===== src/rtl/hidden_ram_writer_if.sv =====
// Pixel stream in, RAM write port out, for the hidden_ram line-buffer writer.
// Latency/backpressure are defined by the module using the slave modport.
interface hidden_ram_writer_if #(
    parameter int AW = 4
);
    logic [15:0]   i_pix;
    logic          i_pix_valid;
    logic          o_pix_ready;
    logic [127:0]  o_wdata;
    logic [AW-1:0] o_addr_w;
    logic          o_write;

    modport master (
        output i_pix, i_pix_valid,
        input  o_pix_ready, o_wdata, o_addr_w, o_write
    );

    modport slave (
        input  i_pix, i_pix_valid,
        output o_pix_ready, o_wdata, o_addr_w, o_write
    );
endinterface


===== src/rtl/hidden_ram_writer.sv =====
// Packs eight 16-bit pixels per 128-bit hidden_ram word and tracks unread occupancy.
// Latency: write strobe one cycle after the 8th pixel; 8 pixels per 9 cycles max.
// Backpressure: ready drops during the write cycle, when all entries are occupied, or on flush.
module hidden_ram_writer #(
    parameter int DEPTH = 16,
    parameter int AW    = 4
) (
    input  logic                i_clk,
    input  logic                i_reset_p,
    hidden_ram_writer_if.slave  bus,
    input  logic                i_flush,
    input  logic                i_word_consumed,
    output logic [AW:0]         o_level,
    output logic                o_empty,
    output logic                o_full,
    output logic                o_err_underflow
);
    typedef enum logic {S_FILL, S_WRITE} state_t;

    localparam logic [AW:0]   DEPTH_L = (AW+1)'(DEPTH);
    localparam logic [AW:0]   ONE_L   = (AW+1)'(1);
    localparam logic [AW-1:0] ONE_A   = AW'(1);

    state_t        state_q;
    logic [2:0]    k_q;
    logic [127:0]  wdata_q;
    logic [AW-1:0] addr_q;
    logic [AW:0]   level_q, level_d;
    logic          err_q;

    logic accept, write, consume_ok, underflow;

    always_comb begin
        bus.o_pix_ready = (state_q == S_FILL) && (level_q < DEPTH_L) && !i_flush;
        accept          = bus.i_pix_valid && bus.o_pix_ready;
        write           = (state_q == S_WRITE) && !i_flush;
        consume_ok      = i_word_consumed && (level_q != '0) && !i_flush;
        underflow       = i_word_consumed && (level_q == '0) && !i_flush;
    end

    // Write and consume in the same cycle cancel out.
    always_comb begin
        level_d = level_q;
        if (i_flush) begin
            level_d = '0;
        end else if (write && !consume_ok) begin
            level_d = level_q + ONE_L;
        end else if (consume_ok && !write) begin
            level_d = level_q - ONE_L;
        end
    end

    always_ff @(posedge i_clk or posedge i_reset_p) begin
        if (i_reset_p) begin
            state_q <= S_FILL;
            k_q     <= '0;
            wdata_q <= '0;
            addr_q  <= '0;
            level_q <= '0;
            err_q   <= 1'b0;
        end else begin
            level_q <= level_d;
            if (i_flush) begin
                state_q <= S_FILL;
                k_q     <= '0;
                addr_q  <= '0;
                err_q   <= 1'b0;
            end else begin
                if (underflow) begin
                    err_q <= 1'b1;
                end
                case (state_q)
                    S_FILL: begin
                        if (accept) begin
                            wdata_q[16*k_q +: 16] <= bus.i_pix;
                            k_q                   <= k_q + 3'd1;
                            if (k_q == 3'd7) begin
                                state_q <= S_WRITE;
                            end
                        end
                    end
                    S_WRITE: begin
                        addr_q  <= addr_q + ONE_A;
                        state_q <= S_FILL;
                    end
                    default: state_q <= S_FILL;
                endcase
            end
        end
    end

    assign bus.o_wdata     = wdata_q;
    assign bus.o_addr_w    = addr_q;
    assign bus.o_write     = write;
    assign o_level         = level_q;
    assign o_empty         = (level_q == '0);
    assign o_full          = (level_q == DEPTH_L);
    assign o_err_underflow = err_q;
endmodule


===== src/flat_wrapper.sv =====
// flat-port wrapper written by rule: the top's interface ports become plain ports
module hidden_ram_writer_flat 
#(
    parameter int DEPTH = 16,
    parameter int AW    = 4
)
  (i_clk, i_reset_p, i_flush, i_word_consumed, o_level, o_empty, o_full, o_err_underflow, bus_i_pix, bus_i_pix_valid, bus_o_pix_ready, bus_o_wdata, bus_o_addr_w, bus_o_write);
  hidden_ram_writer_if #(.AW(AW)) bus_i ();
  input  logic i_clk;
  input  logic i_reset_p;
  input  logic i_flush;
  input  logic i_word_consumed;
  output logic [AW:0] o_level;
  output logic o_empty;
  output logic o_full;
  output logic o_err_underflow;
  input wire logic [$bits(bus_i.i_pix)-1:0] bus_i_pix;
  input wire logic [$bits(bus_i.i_pix_valid)-1:0] bus_i_pix_valid;
  output wire logic [$bits(bus_i.o_pix_ready)-1:0] bus_o_pix_ready;
  output wire logic [$bits(bus_i.o_wdata)-1:0] bus_o_wdata;
  output wire logic [$bits(bus_i.o_addr_w)-1:0] bus_o_addr_w;
  output wire logic [$bits(bus_i.o_write)-1:0] bus_o_write;
  assign bus_i.i_pix = bus_i_pix;
  assign bus_i.i_pix_valid = bus_i_pix_valid;
  assign bus_o_pix_ready = bus_i.o_pix_ready;
  assign bus_o_wdata = bus_i.o_wdata;
  assign bus_o_addr_w = bus_i.o_addr_w;
  assign bus_o_write = bus_i.o_write;
  hidden_ram_writer #(.DEPTH(DEPTH), .AW(AW)) u_core (.i_clk(i_clk), .i_reset_p(i_reset_p), .bus(bus_i), .i_flush(i_flush), .i_word_consumed(i_word_consumed), .o_level(o_level), .o_empty(o_empty), .o_full(o_full), .o_err_underflow(o_err_underflow));
endmodule

===== config.mk =====
export PLATFORM = ihp-sg13g2
export DESIGN_NAME = hidden_ram_writer_flat
export DESIGN_NICKNAME = d
export VERILOG_FILES = /design/src/rtl/hidden_ram_writer_if.sv /design/src/rtl/hidden_ram_writer.sv /design/src/flat_wrapper.sv
export SDC_FILE = /design/constraint.sdc
export NUM_CORES = 1
export LEC_CHECK = 0
export ABC_CLOCK_PERIOD_IN_PS = 3600
export BUFFER_PORTS_ARGS = -buffer_cell sg13g2_buf_2
export CAP_MARGIN = 25
export CORE_MARGIN = 20
export CORE_UTILIZATION = 47
export DETAILED_ROUTE_END_ITERATION = 12
export GPL_TIMING_DRIVEN = 0
export PLACE_DENSITY = 0.77
export SLEW_MARGIN = 20
export SYNTH_ARGS = -nofsm -noshare
export SYNTH_HDL_FRONTEND = slang
export SYNTH_SLANG_ARGS = --single-unit

===== constraint.sdc =====
create_clock -name i_clk -period 3.6 [get_ports i_clk]
set_clock_uncertainty 0.2 [all_clocks]
set_input_delay 0.72 -clock i_clk [delete_from_list [all_inputs] [get_ports i_clk]]
set_output_delay 0.72 -clock i_clk [all_outputs]
set_load 0.05 [all_outputs]

=== After elaboration in Yosys (flattened, before gate mapping) ===
Cells that the tools add are included.

* Add/subtract/negate cells: 5
* Order comparisons: 1
* Equality and inequality tests: 3
* Shift-type cells: 2
* Mux-type cells: 15
* Bitwise operators: 2
* Reductions and logical operators: 21

{| class="wikitable"
|+ Operators with widths
! kind !! number
|-
| $bwmux 128 || 1
|-
| $shift 16x34->128 const A || 1
|-
| $shiftx 16x34->128 || 1
|-
| $neg 7->34 || 1
|-
| $mux 5 || 3
|-
| $logic_and 1x1->1 || 10
|-
| $mux 3 || 3
|-
| $mux 4 || 2
|-
| $reduce_bool 2->1 || 3
|-
| $add 5x1->5 const B || 1
|-
| $eq 5x5->1 const B || 1
|-
| $logic_not 5->1 || 1
|-
| $lt 5x5->1 const B || 1
|-
| $mux 1 || 5
|-
| $reduce_bool 5->1 || 1
|-
| $sub 5x1->5 const B || 1
|-
| $add 4x1->4 const B || 1
|-
| $add 3x1->3 const B || 1
|-
| $eq 3x3->1 const B || 1
|-
| $logic_not 1->1 || 3
|-
| $reduce_and 3->1 || 1
|-
| $reduce_bool 3->1 || 1
|-
| $ne 2x2->1 const B || 1
|-
| $not 1->1 || 2
|-
| 2 further kinds || 2
|}

* Register bits after elaboration: 142
* Bits of input ports: 21
* Output and inout port bits: 142
* Logic and storage cells: 55

=== Logic depth before layout (Yosys ltp) ===
* Depth in word-level cells: 7
* Gate-level depth with buffers: 8
* Depth with buffers taken out: 5

=== Worst setup path after synthesis ===
No wires, ideal clock.

* Path type: in2reg
* Start: input port i_flush
* End: register u_core.wdata_q[117] (netlist: u_core.bus.o_wdata[117])
* Library setup time: 0.121 ns
* Data arrival time: 1.743 ns
* Required time: 3.279 ns
* Path slack: 1.536 ns
* Stages on the path: 7
* Buffers on the path: 3
* Cell sequence: nor3_2 and2_1 buf_8 nand4_1 buf_4 buf_8 mux2_1

* Longest elaborated chain between the ends: 4
* Elaborated cells on any way between the ends: 5
* Classes of those cells: bitwise (1); reduce/logical (4)

{| class="wikitable"
|+ RTL lines
! item !! RTL line !! text
|-
| start, declared || flat_wrapper.sv:11 || <nowiki>input logic i_flush;</nowiki>
|-
| $logic_not 1->1 || hidden_ram_writer.sv:34 || <nowiki>bus.o_pix_ready = (state_q == S_FILL) && (level_q < DEPTH_L) && !i_flush;</nowiki>
|-
| $logic_and 1x1->1 || hidden_ram_writer.sv:34 ||
|-
| $logic_and 1x1->1 || hidden_ram_writer.sv:35 || <nowiki>accept = bus.i_pix_valid && bus.o_pix_ready;</nowiki>
|-
| $reduce_and 3->1 (no source line) (*) || -- ||
|-
| end signal, assigned by index || hidden_ram_writer.sv:75 || <nowiki>wdata_q[16*k_q +: 16] <= bus.i_pix;</nowiki>
|-
| end, declared || hidden_ram_writer.sv:26 || <nowiki>logic [127:0] wdata_q;</nowiki>
|}

Every way passes the cells marked *; elsewhere a longest branch is shown, timed or not.
A chain may end at the register's enable or synchronous reset.

=== Final worst setup path ===
* Start: register u_core.level_q[3] (netlist: u_core.o_level[3])
* End: output port o_empty

* Longest elaborated chain between the ends: 1

{| class="wikitable"
|+ RTL lines
! item !! RTL line !! text
|-
| start, declared || hidden_ram_writer.sv:28 || <nowiki>logic [AW:0] level_q, level_d;</nowiki>
|-
| start signal, assigned || hidden_ram_writer.sv:62 || <nowiki>level_q <= level_d;</nowiki>
|-
| $logic_not 5->1 || hidden_ram_writer.sv:96 || <nowiki>assign o_empty = (level_q == '0);</nowiki>
|-
| end, declared || flat_wrapper.sv:14 || <nowiki>output logic o_empty;</nowiki>
|}

No other way between the ends.

==> results.py <==
metrics = {
    "clock_network": {
        "cts_num_sinks": 142,
        "htreeDepth": 5,
        "cts_hold_buf": 0,
        "cts_made_buffers": 49,
        "clockRootBuffer": "buf_8",
        "clk_path_buf_depth": 3,
        "insertion_delay_ns": 0.36,
        "cts_setup_buffers": 0,
        "path_clk_slew_ns": 0.03,
        "cts_resized": 0,
        "cts_tree": "done",
    },
    "outcome": {
        "outcome": "finished with violations",
        "violations": "max-fanout violations",
    },
    "sta": {
        "grt_setup_unrepaired": "false",
        "drv_slew": 0,
        "post-route-period-util_pct": 58.0,
        "relSlewSlack_pct": 84.4,
        "setup_viol_count_final": 0,
        "min_period_ns": 2.09,
        "fin_setup_tns_ns": 0,
        "final_hold_viol_count": 0,
        "drv_fanout": 1,
        "fmaxAchievable_mhz": 479,
        "setup_ws_ns": 1.51,
        "max_slew.worst_pin.slew_ns": 0.390,
    },
    "final_layout": {
        "ff_latch_area_mm2": 0.00696,
        "area_growth_syn_to_layout_pct": 32.2,
        "nFillCells": 942,
        "fin_cells": 620,
        "antenna_cells": 0,
        "final_cell_area_mm2": 0.0135,
        "drive_above_1_share_pct": 37.3,
        "final_common_cell": "buf_2",
        "multi_input_area_mm2": 0.00302,
        "final_cell_mix": "buf_2 (162), dfrbpq_1 (142), mux2_1 (129), buf_1 (36), buf_8 (35)",
        "nets": 629,
    },
    "power_and_ir_drop": {
        "ir_worst_vdd_uv": 2520,
        "p_seq_share_pct": 48.5,
        "power_density_mw_per_mm2": 372,
        "comb_power_share_pct": 13.9,
        "p_switching_w": 0.00112,
        "swShare_pct": 22.3,
        "p_leak_nw": 604,
        "power.total_w": 0.00504,
        "p_clk_share_pct": 37.6,
        "p_int_w": 0.00392,
    },
    "global_route": {
        "overflow": 0,
        "grt_max_degree": 17,
        "grt_pass1_vias": 4080,
        "antenna_found_initial": 0,
        "grt_use_total_pct": 8.67,
        "grt_pass1_wl_mm": 33.7,
    },
    "critical_path": {
        "ff2ff_path_depth": 8,
        "crit_path_max_fanout": 6,
        "r2r_setup_slack_ns": 1.82,
        "cp-start-kind": "flop",
        "worstReg2RegStart": "u_core.o_level[4]",
        "endpoint_kind": "output pin",
        "crit_arrival_ns": 1.17,
        "crit_type": "flop to output pin",
        "reg2reg_to": "u_core.bus.o_wdata[34]",
        "worstPathRequired_ns": 2.68,
    },
    "floorplanning": {
        "initial_core_util_pct": 48.4,
        "die_area_mm2": 0.0352,
        "core-area_mm2": 0.0212,
        "die_h_um": 188,
        "die_x_um": 188,
        "ios": 163,
        "tap_cells": 0,
        "rows": 38,
    },
    "worst_hold_path": {
        "min_path_cells": 2,
        "worstHoldEndpoint": "u_core.o_err_underflow",
        "hp-start": "u_core.o_err_underflow",
        "hp-class": "flop to flop",
    },
    "synth": {
        "ys_warn_count": 1,
        "synth_area_mm2": 0.0102,
        "syn_inst": 361,
        "yosysUniqueCellTypes": 24,
        "postSynthAreaPerCell_um2": 28.4,
        "yosysSeqAreaShare_pct": 67.9,
        "synth_nets": 382,
        "ys_seq_elements": 142,
    },
    "detailed_routing": {
        "via_per_inst": 5.95,
        "route.detailed.drc": 0,
        "vias": 3689,
        "ant_nets": 0,
        "first_pass_iters": 4,
        "drtIter0Drc": 142,
        "wl_per_cell_um": 36.9,
        "drt-total-wl_mm": 22.9,
    },
    "placement": {
        "gp_congestion": 0.591,
        "pre_cts_slack_ns": 1.23,
        "post_dp_cell_area_mm2": 0.0120,
        "dpl.hpwl_mm": 16.9,
        "io_buffers": 162,
        "dp_cells": 557,
    },
    "job": {
        "drv_cap": 0,
    },
}
## power by group through the flow
stage / clock network [W] / registers [W] / logic [W]
CTS: 0.00191 / 0.00245 / 0.000708
global placement: 0 / 0.00247 / 0.000684
floorplan: 0 / 0.00274 / 0.000199
global route: 0.00198 / 0.00246 / 0.000736
detailed placement: 0 / 0.00246 / 0.000703
finish: 0.00190 / 0.00244 / 0.000701
## logic make-up after synthesis
family                    Yosys count  synth area share (%)
AOI/OAI and AO/OA                  11                 0.974
and+or+nand+nor                    47                  4.09
xor gates and xnor gates           11                  1.56
buffers and inverters              21                  2.66
muxes                             129                  22.8
DFF                               142                  67.9
## worst max-delay path by stage
stage	depth (start not counted)	startpoint	endpoint
after floorplan	1	i_reset_p	u_core.bus.o_addr_w[0]
after global placement	2	i_reset_p	u_core.bus.o_wdata[61]
after detailed placement	8	i_flush	u_core.bus.o_wdata[36]
after CTS	3	u_core.o_level[3]	o_empty
after global routing	3	u_core.o_level[3]	o_empty
final	3	u_core.o_level[3]	o_empty
## per-layer routing
metal   share of wire (%)  global-route usage, %  vias up  wire (µm)
Metal3                 46                   14.1       27      10600
Metal2                 53                   21.3     1767      12100
Metal5                  0                      0        -          0
Metal1                  -                      -     1895          -
Metal4               0.58                  0.101        0        133
## cell usage after synthesis (all sizes together)
library cell  count  area (µm²)
nor2             17         127
buf              17         250
nand4             3        32.7
nand3             5        45.4
and4              1        14.5
nand2b            1        9.07
nand2             8        68.9
dfrbpq          142        6960
and2              2        18.1
xor2              4        58.1
nor3              2        25.4
inv               4        21.8
or4               1        14.5
mux2            129        2340
nor2b             6        54.4
a21oi             3        27.2
xnor2             7         102
or2               1        9.07
o21ai             8        72.6
## critical path: stages, from the launching register on
cell and delay, ns:
dfrbpq_1 0.22, or4_1 0.29, nor2_1 0.11, buf_2 0.18
## area by class of cell
class                      count  area share, %
buffer                        17           1.85
timing repair buffer         196           12.7
clock buffer                  49           11.1
sequential                   142           51.4
inverter                       4          0.161
clock inverter                14          0.563
multi-input combinational    198           22.3
## flip-flops by register name, indices dropped and copies added, names as in the netlist
register	count
u_core.bus.o_wdata	128
u_core.bus.o_addr_w	4
u_core.o_level	5
u_core.o_err_underflow	1
u_core.state_q	1
u_core.k_q	3
## stage by stage
step | util (%) | hold slack [ns]
3_3_place_gp | 55.4 | 0.0695
5_1_grt | 64.0 | 0.121
3_5_place_dp | 56.5 | 0.0920
4_1_cts | 64.0 | 0.0988
6_report | 64.0 | 0.0972
2_1_floorplan | - | 0.131
No activity file was read; power rests on OpenSTA's default activity.
